--- src/rtl/decode_stage_pkg.sv ---
// Shared decode-stage definitions: opcodes, FSM states and buffer field positions.
package decode_stage_pkg;

  localparam logic [4:0] OpNop = 5'b00000;

  typedef enum logic [0:0] {
    StFirst   = 1'b0,
    StWaitImm = 1'b1
  } dec_state_e;

  // Fetch/decode buffer layout, shared with fetch.
  localparam int unsigned InWidth    = 64;
  localparam int unsigned InImmBit   = 0;
  localparam int unsigned InRsrcLsb  = 5;
  localparam int unsigned InRsrcMsb  = 7;
  localparam int unsigned InRdstLsb  = 8;
  localparam int unsigned InRdstMsb  = 10;
  localparam int unsigned InOpLsb    = 11;
  localparam int unsigned InOpMsb    = 15;
  localparam int unsigned InWordLsb  = 0;
  localparam int unsigned InWordMsb  = 15;
  localparam int unsigned InPcLsb    = 16;
  localparam int unsigned InPcMsb    = 47;
  localparam int unsigned InPortLsb  = 48;
  localparam int unsigned InPortMsb  = 63;

  // Decode/execute buffer layout.
  localparam int unsigned OutWidth     = 108;
  localparam int unsigned OutValidBit  = 0;
  localparam int unsigned OutOpLsb     = 1;
  localparam int unsigned OutOpMsb     = 5;
  localparam int unsigned OutRdstLsb   = 6;
  localparam int unsigned OutRdstMsb   = 8;
  localparam int unsigned OutRsrcLsb   = 9;
  localparam int unsigned OutRsrcMsb   = 11;
  localparam int unsigned OutRsDataLsb = 12;
  localparam int unsigned OutRsDataMsb = 27;
  localparam int unsigned OutRdDataLsb = 28;
  localparam int unsigned OutRdDataMsb = 43;
  localparam int unsigned OutImmLsb    = 44;
  localparam int unsigned OutImmMsb    = 59;
  localparam int unsigned OutPcLsb     = 60;
  localparam int unsigned OutPcMsb     = 91;
  localparam int unsigned OutPortLsb   = 92;
  localparam int unsigned OutPortMsb   = 107;

endpackage

--- src/rtl/decode_stage_regfile.sv ---
// 8x16 register file: two asynchronous write-first read ports, one synchronous write port.
module register_file_8x16 (
  input  logic        clk_i,
  input  logic        rst_i,
  input  logic        we_i,
  input  logic [2:0]  waddr_i,
  input  logic [15:0] wdata_i,
  input  logic [2:0]  raddr_a_i,
  output logic [15:0] rdata_a_o,
  input  logic [2:0]  raddr_b_i,
  output logic [15:0] rdata_b_o
);

  logic [15:0] regs_q [8];
  logic [15:0] regs_d [8];

  // Next-state: single write per cycle.
  always_comb begin
    for (int i = 0; i < 8; i++) begin
      regs_d[i] = regs_q[i];
    end
    if (we_i) begin
      regs_d[waddr_i] = wdata_i;
    end
  end

  // Register storage with synchronous reset.
  always_ff @(posedge clk_i) begin
    if (rst_i) begin
      for (int i = 0; i < 8; i++) begin
        regs_q[i] <= 16'h0000;
      end
    end else begin
      for (int i = 0; i < 8; i++) begin
        regs_q[i] <= regs_d[i];
      end
    end
  end

  // Read ports bypass a same-cycle write so the consumer sees the new value.
  always_comb begin
    rdata_a_o = (we_i && (waddr_i == raddr_a_i)) ? wdata_i : regs_q[raddr_a_i];
    rdata_b_o = (we_i && (waddr_i == raddr_b_i)) ? wdata_i : regs_q[raddr_b_i];
  end

endmodule

--- src/rtl/decode_stage.sv ---
// Decode stage: merges two-word instructions, reads the register file, registers the
// decode/execute buffer.
module decode_stage
  import decode_stage_pkg::*;
(
  input  logic         Clk,
  input  logic         Rst,
  input  logic [63:0]  In,
  input  logic         Stall,
  input  logic         Flush,
  input  logic         WbEn,
  input  logic [2:0]   WbAddr,
  input  logic [15:0]  WbData,
  output logic [107:0] Out
);

  dec_state_e           state_q, state_d;
  logic [4:0]           cap_op_q, cap_op_d;
  logic [2:0]           cap_rdst_q, cap_rdst_d;
  logic [2:0]           cap_rsrc_q, cap_rsrc_d;
  logic [OutWidth-1:0]  out_q, out_d;

  logic [4:0]  in_op;
  logic [2:0]  in_rdst, in_rsrc;
  logic        in_imm;
  logic [4:0]  sel_op;
  logic [2:0]  sel_rdst, sel_rsrc;
  logic [15:0] rs_data, rd_data;
  logic        unused_in;

  assign in_op     = In[InOpMsb:InOpLsb];
  assign in_rdst   = In[InRdstMsb:InRdstLsb];
  assign in_rsrc   = In[InRsrcMsb:InRsrcLsb];
  assign in_imm    = In[InImmBit];
  assign unused_in = ^In[4:1];

  // Fields that would be emitted this cycle: fresh from In, or captured for an immediate.
  always_comb begin
    if (state_q == StWaitImm) begin
      sel_op   = cap_op_q;
      sel_rdst = cap_rdst_q;
      sel_rsrc = cap_rsrc_q;
    end else begin
      sel_op   = in_op;
      sel_rdst = in_rdst;
      sel_rsrc = in_rsrc;
    end
  end

  register_file_8x16 u_regfile (
    .clk_i     (Clk),
    .rst_i     (Rst),
    .we_i      (WbEn),
    .waddr_i   (WbAddr),
    .wdata_i   (WbData),
    .raddr_a_i (sel_rsrc),
    .rdata_a_o (rs_data),
    .raddr_b_i (sel_rdst),
    .rdata_b_o (rd_data)
  );

  // Next-state: Flush > Stall > normal decode.
  always_comb begin
    state_d    = state_q;
    cap_op_d   = cap_op_q;
    cap_rdst_d = cap_rdst_q;
    cap_rsrc_d = cap_rsrc_q;
    out_d      = out_q;

    if (Flush) begin
      state_d    = StFirst;
      cap_op_d   = 5'b0;
      cap_rdst_d = 3'b0;
      cap_rsrc_d = 3'b0;
      out_d      = '0;
    end else if (!Stall) begin
      // NOP never starts a two-word sequence, whatever its IMM bit says.
      if ((state_q == StFirst) && in_imm && (in_op != OpNop)) begin
        state_d    = StWaitImm;
        cap_op_d   = in_op;
        cap_rdst_d = in_rdst;
        cap_rsrc_d = in_rsrc;
        out_d      = '0;
      end else begin
        state_d                           = StFirst;
        out_d                             = '0;
        out_d[OutValidBit]                = 1'b1;
        out_d[OutOpMsb:OutOpLsb]          = sel_op;
        out_d[OutRdstMsb:OutRdstLsb]      = sel_rdst;
        out_d[OutRsrcMsb:OutRsrcLsb]      = sel_rsrc;
        out_d[OutRsDataMsb:OutRsDataLsb]  = rs_data;
        out_d[OutRdDataMsb:OutRdDataLsb]  = rd_data;
        out_d[OutPcMsb:OutPcLsb]          = In[InPcMsb:InPcLsb];
        out_d[OutPortMsb:OutPortLsb]      = In[InPortMsb:InPortLsb];
        if (state_q == StWaitImm) begin
          out_d[OutImmMsb:OutImmLsb] = In[InWordMsb:InWordLsb];
        end
      end
    end
  end

  // State, capture and output registers with synchronous reset.
  always_ff @(posedge Clk) begin
    if (Rst) begin
      state_q    <= StFirst;
      cap_op_q   <= 5'b0;
      cap_rdst_q <= 3'b0;
      cap_rsrc_q <= 3'b0;
      out_q      <= '0;
    end else begin
      state_q    <= state_d;
      cap_op_q   <= cap_op_d;
      cap_rdst_q <= cap_rdst_d;
      cap_rsrc_q <= cap_rsrc_d;
      out_q      <= out_d;
    end
  end

  assign Out = out_q;

endmodule

--- config.mk ---
export PLATFORM = ihp-sg13g2
export DESIGN_NAME = decode_stage
export DESIGN_NICKNAME = d
export VERILOG_FILES = /design/src/rtl/decode_stage_pkg.sv /design/src/rtl/decode_stage_regfile.sv /design/src/rtl/decode_stage.sv
export SDC_FILE = /design/constraint.sdc
export NUM_CORES = 1
export LEC_CHECK = 0
export ABC_AREA = 1
export ABC_CLOCK_PERIOD_IN_PS = 1600
export BUFFER_PORTS_ARGS = -buffer_cell sg13g2_buf_2
export CORE_ASPECT_RATIO = 0.7
export CORE_MARGIN = 35
export CORE_UTILIZATION = 50
export CTS_CLUSTER_DIAMETER = 120
export DETAILED_ROUTE_END_ITERATION = 8
export PLACE_DENSITY = 0.72
export SETUP_SLACK_MARGIN = 0.05
export SLEW_MARGIN = 20
export SYNTH_ARGS = -nofsm -noshare
export SYNTH_HDL_FRONTEND = slang
export SYNTH_SLANG_ARGS = --single-unit
export TNS_END_PERCENT = 1
--- constraint.sdc ---
create_clock -name Clk -period 1.6 [get_ports Clk]
set_input_delay 0.32 -clock Clk [delete_from_list [all_inputs] [get_ports Clk]]
set_output_delay 0.32 -clock Clk [all_outputs]
set_load 0.02 [all_outputs]
---- Word level (Yosys, flattened, before mapping) ----
Memories as Yosys holds them, arrays and structs flattened.
Cells that the tools add are included.
operators by class
  bitwise gates (word level) .............. 11
  equal/unequal tests ..................... 2
  mux-type cells .......................... 23
  reductions and logical operators ........ 8
  magnitude comparators ................... 2
operators by type and width
  operator            number
  $mux 16             12
  $bwmux 128          1
  $mux 128            1
  $mux 108            1
  $demux 16 s3        1
  $or 1x1->1          8
  $eq 3x3->1          2
  $mux 3              2
  $logic_and 1x1->1   5
  $mux 5              1
  $reduce_bool 5->1   1
  $ge 4x4->1 const B  1
  $lt 4x1->1 const B  1
  $mux 1              4
  $not 3->4           1
  $not 1->1           2
  $reduce_and 2->1    1
  $reduce_or 2->1     1
word-level totals
  register bits after elaboration ......... 120
  output and inout port bits .............. 108
  memories ................................ 1
  bits of input ports ..................... 88
  memory bits (writable) .................. 128
  word-level logic and storage cells ...... 52
memories
  name              depth  bits a word  read ports  clocked after memory_dff  wr ports  RTL line                    text
  u_regfile.regs_q  8      16           10          0                         8         decode_stage_regfile.sv:14  logic [15:0] regs_q [8];

---- Depth between registers and ports, before layout ----
Gate-level depths: netlist of run 1.
  depth in word-level cells ............... 8
  depth in mapped cells ................... 12
  depth with buffers taken out ............ 9

---- Modules after synthesis ----
Synthesis of run 1 repeated with hierarchy kept, for this count alone.
unflattened totals
  cells, all modules ...................... 1,814
  area total of the unflattened synthesis .. 25,912.7 µm²
by module, submodules not included
  module              seq. area each (µm²)  area each (µm²)  cells an instance  instances
  register_file_8x16  6,270.6               15,854.2         1,242              1
  decode_stage        5,878.7               10,058.4         572                1

---- Worst setup path after synthesis of run 1 ----
Ideal clock, no wire load.
  path kind ............................... input to register
  from .................................... input port In[10]
  to ...................................... register out_q[34] (netlist: Out[34])
  library setup time ...................... 0.126 ns
  setup slack ............................. 0.415 ns
  data required time ...................... 1.474 ns
  stages on the path ...................... 10
  buffers on the path ..................... 2
  arrival ................................. 1.059 ns
  path through ............................ nand2_1 > nand2_2 > buf_8 > xnor2_1 > nand2_1 > nor2_2 > buf_8 > a21oi_2 > nand2_1 > a21oi_1
on the way
  cells in the longest elaborated chain, start to end .. 5
  elaborated cells between the ends (all ways) .. 6
  classes of those cells .................. eq/ne (1); mux (3); reduce/logical (1); memory (1)
RTL lines
  item                                                  RTL line                    text
  from (decl)                                           decode_stage.sv:8           input logic [63:0] In,
  $mux 3 *                                              decode_stage.sv:39          if (state_q == StWaitImm) begin
  branches (longest 2 deep; another with $mem_v2 8x16)  n/a
  $mux 16 *                                             decode_stage_regfile.sv:43  rdata_b_o = (we_i && (waddr_i == raddr_b_i)) ? wdata_i : regs_q[raddr_b_i];
  $mux 108 *                                            decode_stage.sv:78          if ((state_q == StFirst) && in_imm && (in_op != OpNop)) begin
  to (signal assigned)                                  decode_stage.sv:115         out_q <= out_d;
  to (decl)                                             decode_stage.sv:21          logic [OutWidth-1:0] out_q, out_d;
Every way passes the cells marked *.
A chain may end at the register's enable or synchronous reset.

---- Worst setup path after layout of run 1 ----
  from .................................... register state_q
  to ...................................... register out_q[28] (netlist: Out[28])
on the way
  cells in the longest elaborated chain, start to end .. 5
  elaborated cells between the ends (all ways) .. 9
  classes of those cells .................. eq/ne (1); mux (3); bitwise (1); reduce/logical (3); memory (1)
RTL lines
  item                                                  RTL line             text
  from (decl)                                           decode_stage.sv:17   dec_state_e state_q, state_d;
  from (signal assigned)                                decode_stage.sv:105  state_q <= StFirst;
  from (signal assigned)                                decode_stage.sv:111  state_q <= state_d;
  branches (longest 4 deep; another with $mem_v2 8x16)  n/a
  $mux 108 *                                            decode_stage.sv:78
Marked as above.

==> results.yml, run 1 <==
global_routing:
  grt_max_degree: 9
  track_usage_pct: 9.92
  grt_antenna_before_repair: 0
  overflow: 0
  grt_pass1_wl_mm: 97.8
  grt_pass1_vias: 13500
route:
  wl_per_cell_um: 29.5
  drcViolationCount: 0
  highest_layer: "Metal5"
  drt-total-wl_mm: 66.6
  ant_nets: 0
  drt-vias-per-instance: 5.86
  metal2Wirelength_mm: 29.2
  wl_metal3_mm: 35.3
  drtIter0Drc: 847
  dr.pass1.iters: 4
  vias: 13200
  dr_wl_metal4_mm: 1.62
timing:
  final.setup_skew_ns: 0.0189
  finalSetupTns_ns: 0
  slew_viol_final: 0
  finalCritPeriodShare_pct: 92.9
  hold_viol_final: 0
  fmax_mhz: 673
  final.min_clock_period_ns: 1.49
  finalSetupViolations: 0
  tightest_slew_ns: 0.414
  slew_headroom_pct: 83.5
  rsz0062_at_grt: "true"
  drv_fanout: 0
power:
  power_density_mw_per_mm2: 499
  p_leak_nw: 1240
  ir_drop_uv: 17700
critical_path:
  worst_setup_path_end_kind: "flop"
  cp.required_ns: 1.78
  r2r-start: "state_q"
  critPathLaunchType: "flop"
  cp_max_fo: 8
  r2r_cells: 11
  startpoint: "state_q"
  crit_arrival_ns: 1.66
  path_class: "reg2reg"
clocking:
  cts_setup_buffers: 0
  cts_tree: "done"
  cts-root-buf: "buf_8"
  clockBufferDepth: 3
  clock_latency_ns: 0.31
  hold_buffers: 0
  cts_buffers: 40
  cts_max_level: 3
  cts-resized-gates: 2
  cts.sinks: 248
  cts.reportedPaths.clkPinSlew_ns: 0.03
place:
  gp_congestion: 0.568
  placed_cell_area_mm2: 0.0287
  place_hpwl_mm: 55.1
  portBuffers: 195
floorplan:
  row_count: 48
  die_w_um: 333
  fp.coreArea_mm2: 0.0477
  die_h_um: 254
  start_util_pct: 50.8
  dieArea_mm2: 0.0847
  pin_count: 196
  tap-cell-count: 0
cells_and_area:
  n_antenna_cell: 0
  nets: 2344
  drive_above_1_share_pct: 15.2
  n_fill_cell: 2490
  layout_common_cells: "nand3_1, tiehi, dfrbpq_1"
  layout_commonest_cell: "nand3_1"
  finalInstanceArea_mm2: 0.0304
  synthToLayoutAreaGrowth_pct: 25.5
min_path:
  worstHoldStart: "In[9]"
  worstHoldPathCells: 3
  hold_path_class: "in2reg"
synthesis:
  ys_warn_count: 1
  syn-mean-instance-area_um2: 14.4
  ys_ff_latch: 248
  synth_cells: 1680
  synth_cell_types: 23
  synthesis.area_mm2: 0.0242
  seq_area_frac_synth_pct: 50.1
outcome:
  status: "finished, final reports clean"
run:
  maxCapViolCount: 0
## cells in the mapped netlist
cell | n | area [um2]
nor2_2 | 3 | 32.7
nand3_1 | 359 | 3260
nor2b_1 | 1 | 9.07
inv_1 | 152 | 827
a22oi_1 | 70 | 759
dfrbpq_1 | 248 | 12100
buf_8 | 8 | 189
xnor2_1 | 8 | 116
nand2_1 | 228 | 1650
nor3_1 | 1 | 9.07
buf_4 | 9 | 131
nor2_1 | 79 | 573
tiehi | 1 | 7.26
buf_1 | 111 | 806
a21oi_2 | 10 | 145
nor3_2 | 1 | 16.3
o21ai_1 | 146 | 1320
buf_2 | 33 | 299
inv_4 | 1 | 10.9
nand2b_1 | 2 | 18.1
nand2_2 | 9 | 98.0
inv_2 | 2 | 14.5
a21oi_1 | 198 | 1800
## critical path, stage by stage, from the launching register on
cell      delay, ns
dfrbpq_2       0.25
inv_4          0.07
nand2_1        0.08
buf_2          0.15
buf_2          0.16
buf_1          0.17
nand3_1        0.10
nand3_1        0.06
nand3_1        0.08
nand3_1        0.05
nand2_1        0.11
a21oi_1        0.09
## final timing paths
check | to | slack [ns]
setup / recovery | Out[28] | 0.11
hold reg to reg | cap_op_q[3] | 0.29
setup reg to reg | Out[28] | 0.11
hold / removal | cap_rdst_q[1] | 0.21
## sequential cells by signal (all words and copies together) (netlist names)
name / cells
cap_rdst_q: 3
u_regfile.regs_q: 128
cap_op_q: 5
Out: 108
cap_rsrc_q: 3
state_q: 1
## stage by stage
step	worst slack [ns]	power, mW	utilization [%]	hold slack, ns	cells
floorplan	0.415	9.53	-	0.266	1927
global placement	0.0541	10.0	60.2	0.277	2214
detailed placement	0.0217	10.1	60.2	0.286	2214
CTS	0.120	15.2	63.7	0.184	2255
global route	0.0210	15.5	63.8	0.182	2255
finish	0.114	15.2	63.8	0.212	2255
## layout make-up
type / count / area (um2) / area share [%]
multi-input combinational: 1115 / 9820 / 32.3
inverter: 155 / 855 / 2.81
tie: 248 / 1800 / 5.91
timing repair buffer: 448 / 4140 / 13.6
clock buffer: 41 / 1660 / 5.47
sequential: 248 / 12200 / 39.9
## kinds of logic (layout without fill, tap and decap cells)
logic type / after synthesis / in the layout / synth area share, %
and+or+nand+nor: 683 / 683 / 23.4
buffers and inverters: 316 / 644 / 9.39
other: 1 / 248 / 0.0299
AOI/OAI and AO/OA: 424 / 424 / 16.6
DFF: 248 / 248 / 50.1
xor gates and xnor gates: 8 / 8 / 0.479
## layer usage
metal,vias to the layer above,global-route usage (%)
Metal1,6781,-
Metal2,6009,19.9
Metal3,376,19.4
Metal4,44,0.0247
Metal5,-,0.192
## where the power goes
group	internal (mW)	switching [mW]	total, mW
Sequential	8.62	0.110	8.73
Combinational	0.465	0.850	1.32
Clock	3.31	1.82	5.14
Total	12.4	2.78	15.2
No activity file was read; power rests on OpenSTA's default activity.
==> run 2, diff against run 1 <==
- ABC_CLOCK_PERIOD_IN_PS: 1600 -> 1700
- clock period: 1.6 -> 1.7 ns (I/O delays scaled with it)
==> results.yml, run 2 (synthesized netlist as in run 1, its figures left out) <==
cells_and_area:
  drive_above_1_share_pct: 14.4
  synthToLayoutAreaGrowth_pct: 24.7
  seqCellArea_mm2: 0.0122
  n_fill_cell: 2524
  finalInstanceArea_mm2: 0.0302
  final_cell_count_no_fill: 2257
  postLayoutCoreUtil_pct: 63.3
  largest_register_ffs: 128
  n_antenna_cell: 0
  layout_commonest_cell: "nand3_1"
  multi_input_area_mm2: 0.00981
  layout_common_cells: "nand3_1, tiehi, dfrbpq_1"
  largest_register: "u_regfile.regs_q"
  nets: 2346
min_path:
  hold_path_class: "in2reg"
  worstHoldPathCells: 3
  worstHoldStart: "In[9]"
  holdPathEnd: "cap_rdst_q[1]"
clocking:
  cts_buffers: 40
  cts.sinks: 248
  cts.reportedPaths.clkPinSlew_ns: 0.03
  clock_latency_ns: 0.30
  cts-root-buf: "buf_8"
  cts_max_level: 3
  clockBufferDepth: 3
  cts_tree: "done"
  hold_buffers: 0
timing:
  hold_viol_final: 0
  finalSetupViolations: 0
  final.setup_skew_ns: 0.0124
  fmax_mhz: 632
  finalCritPeriodShare_pct: 93.1
  final.min_clock_period_ns: 1.58
  rsz0062_at_grt: "true"
  tightest_slew_ns: 0.377
  slew_viol_final: 0
  slew_headroom_pct: 85.0
  finalSetupTns_ns: 0
  drv_fanout: 0
critical_path:
  path_cells: "buf_1 > nand2_1 > nand2_1 > nand2_1 > nand3_1 > nand2b_1 > buf_4 > nand3_1 > nand2_1 > a21oi_1"
  crit_buf_inv: 2
  r2r_slack_ns: 0.12
  cpMostUsedCell: "nand2_1"
  crit_arrival_ns: 1.75
  r2r_cells: 10
  crit_family: "simple AND/OR/NAND/NOR gates"
  crit_path_top_delay_cell: "nand2b_1"
  cp_max_fo: 7
  worst_setup_path_end_kind: "flop"
  critPathLaunchType: "flop"
  max_stage_delay_ns: 0.31
  r2r-start: "state_q"
  r2r-end: "Out[27]"
  path_class: "reg2reg"
  cp.required_ns: 1.87
global_routing:
  grt_antenna_before_repair: 0
  grt_max_degree: 9
  grt_pass1_vias: 13500
  grt_pass1_wl_mm: 99.5
  overflow: 0
  track_usage_pct: 10.1
run:
  maxCapViolCount: 0
floorplan:
  dieArea_mm2: 0.0847
  die_h_um: 254
  fp.coreArea_mm2: 0.0477
  pin_count: 196
  tap-cell-count: 0
  row_count: 48
  start_util_pct: 50.8
  die_w_um: 333
route:
  ant_nets: 0
  drcViolationCount: 0
  dr.pass1.iters: 6
  vias: 13600
  wl_per_cell_um: 30.0
  drtIter0Drc: 902
  drt-total-wl_mm: 67.8
  drt-vias-per-instance: 6.02
power:
  power_mw: 14.3
  p_sw_share_pct: 18.3
  ir_drop_uv: 16200
  seq_power_share_pct: 57.6
  pwr-share-comb_pct: 8.5
  intPower_mw: 11.6
  p_leak_nw: 1240
  power_density_mw_per_mm2: 472
  p_switching_mw: 2.61
  pwr-share-clk_pct: 33.9
place:
  placed_cell_area_mm2: 0.0286
  placed_cells: 2216
  place_hpwl_mm: 56.6
  portBuffers: 195
  gp_congestion: 0.573
outcome:
  status: "finished, final reports clean"
## run 2: per-layer routing
metal	wire length, um	GRT usage [%]	part of all wire [%]
Metal5	874	0.295	1.3
Metal4	2270	0.0789	3.4
Metal3	35500	19.7	52
Metal2	29200	20.4	43
## run 2: worst max-delay path by stage
| stage | start | slack [ns] | cells after the start | to |
|---|---|---|---|---|
| floorplan | In[10] | 0.49 | 10 | Out[34] |
| global placement | In[9] | 0.08 | 12 | Out[33] |
| detailed placement | In[9] | 0.08 | 12 | Out[33] |
| CTS | state_q | 0.12 | 9 | Out[24] |
| global route | state_q | 0.05 | 9 | Out[27] |
| finish | state_q | 0.12 | 10 | Out[27] |
## run 2: timing repair
item                                    CTS  global route
resized for setup                         0             2
setup buffers                             0             0
endpoints found under the setup margin    0            19
## run 2: tightest hold or removal path, cell delays in order
cell     delay [ns]
buf_2          0.07
inv_1          0.04
a21oi_1        0.05
## run 2: power groups by stage
stage | sequential (mW) | clock [mW] | combinational (mW)
finish | 8.22 | 4.83 | 1.21
global route | 8.23 | 5.05 | 1.33
CTS | 8.22 | 4.86 | 1.18
detailed placement | 8.28 | 0 | 1.17
global placement | 8.28 | 0 | 1.14
floorplan | 8.26 | 0 | 0.712
## run 2: area by class of cell
class | instances | share of cell area, %
inverters | 155 | 2.82
repair buffers | 450 | 13.1
tie cells | 248 | 5.95
multi-input cells | 1115 | 32.5
clock buffers | 41 | 5.50
flip-flops and latches | 248 | 40.2
## run 2: metrics by stage
stage | setup WS (ns) | hold WS (ns)
2_1_floorplan | 0.495 | 0.266
3_3_place_gp | 0.0765 | 0.281
3_5_place_dp | 0.0793 | 0.286
4_1_cts | 0.124 | 0.202
5_1_grt | 0.0459 | 0.203
6_report | 0.117 | 0.235
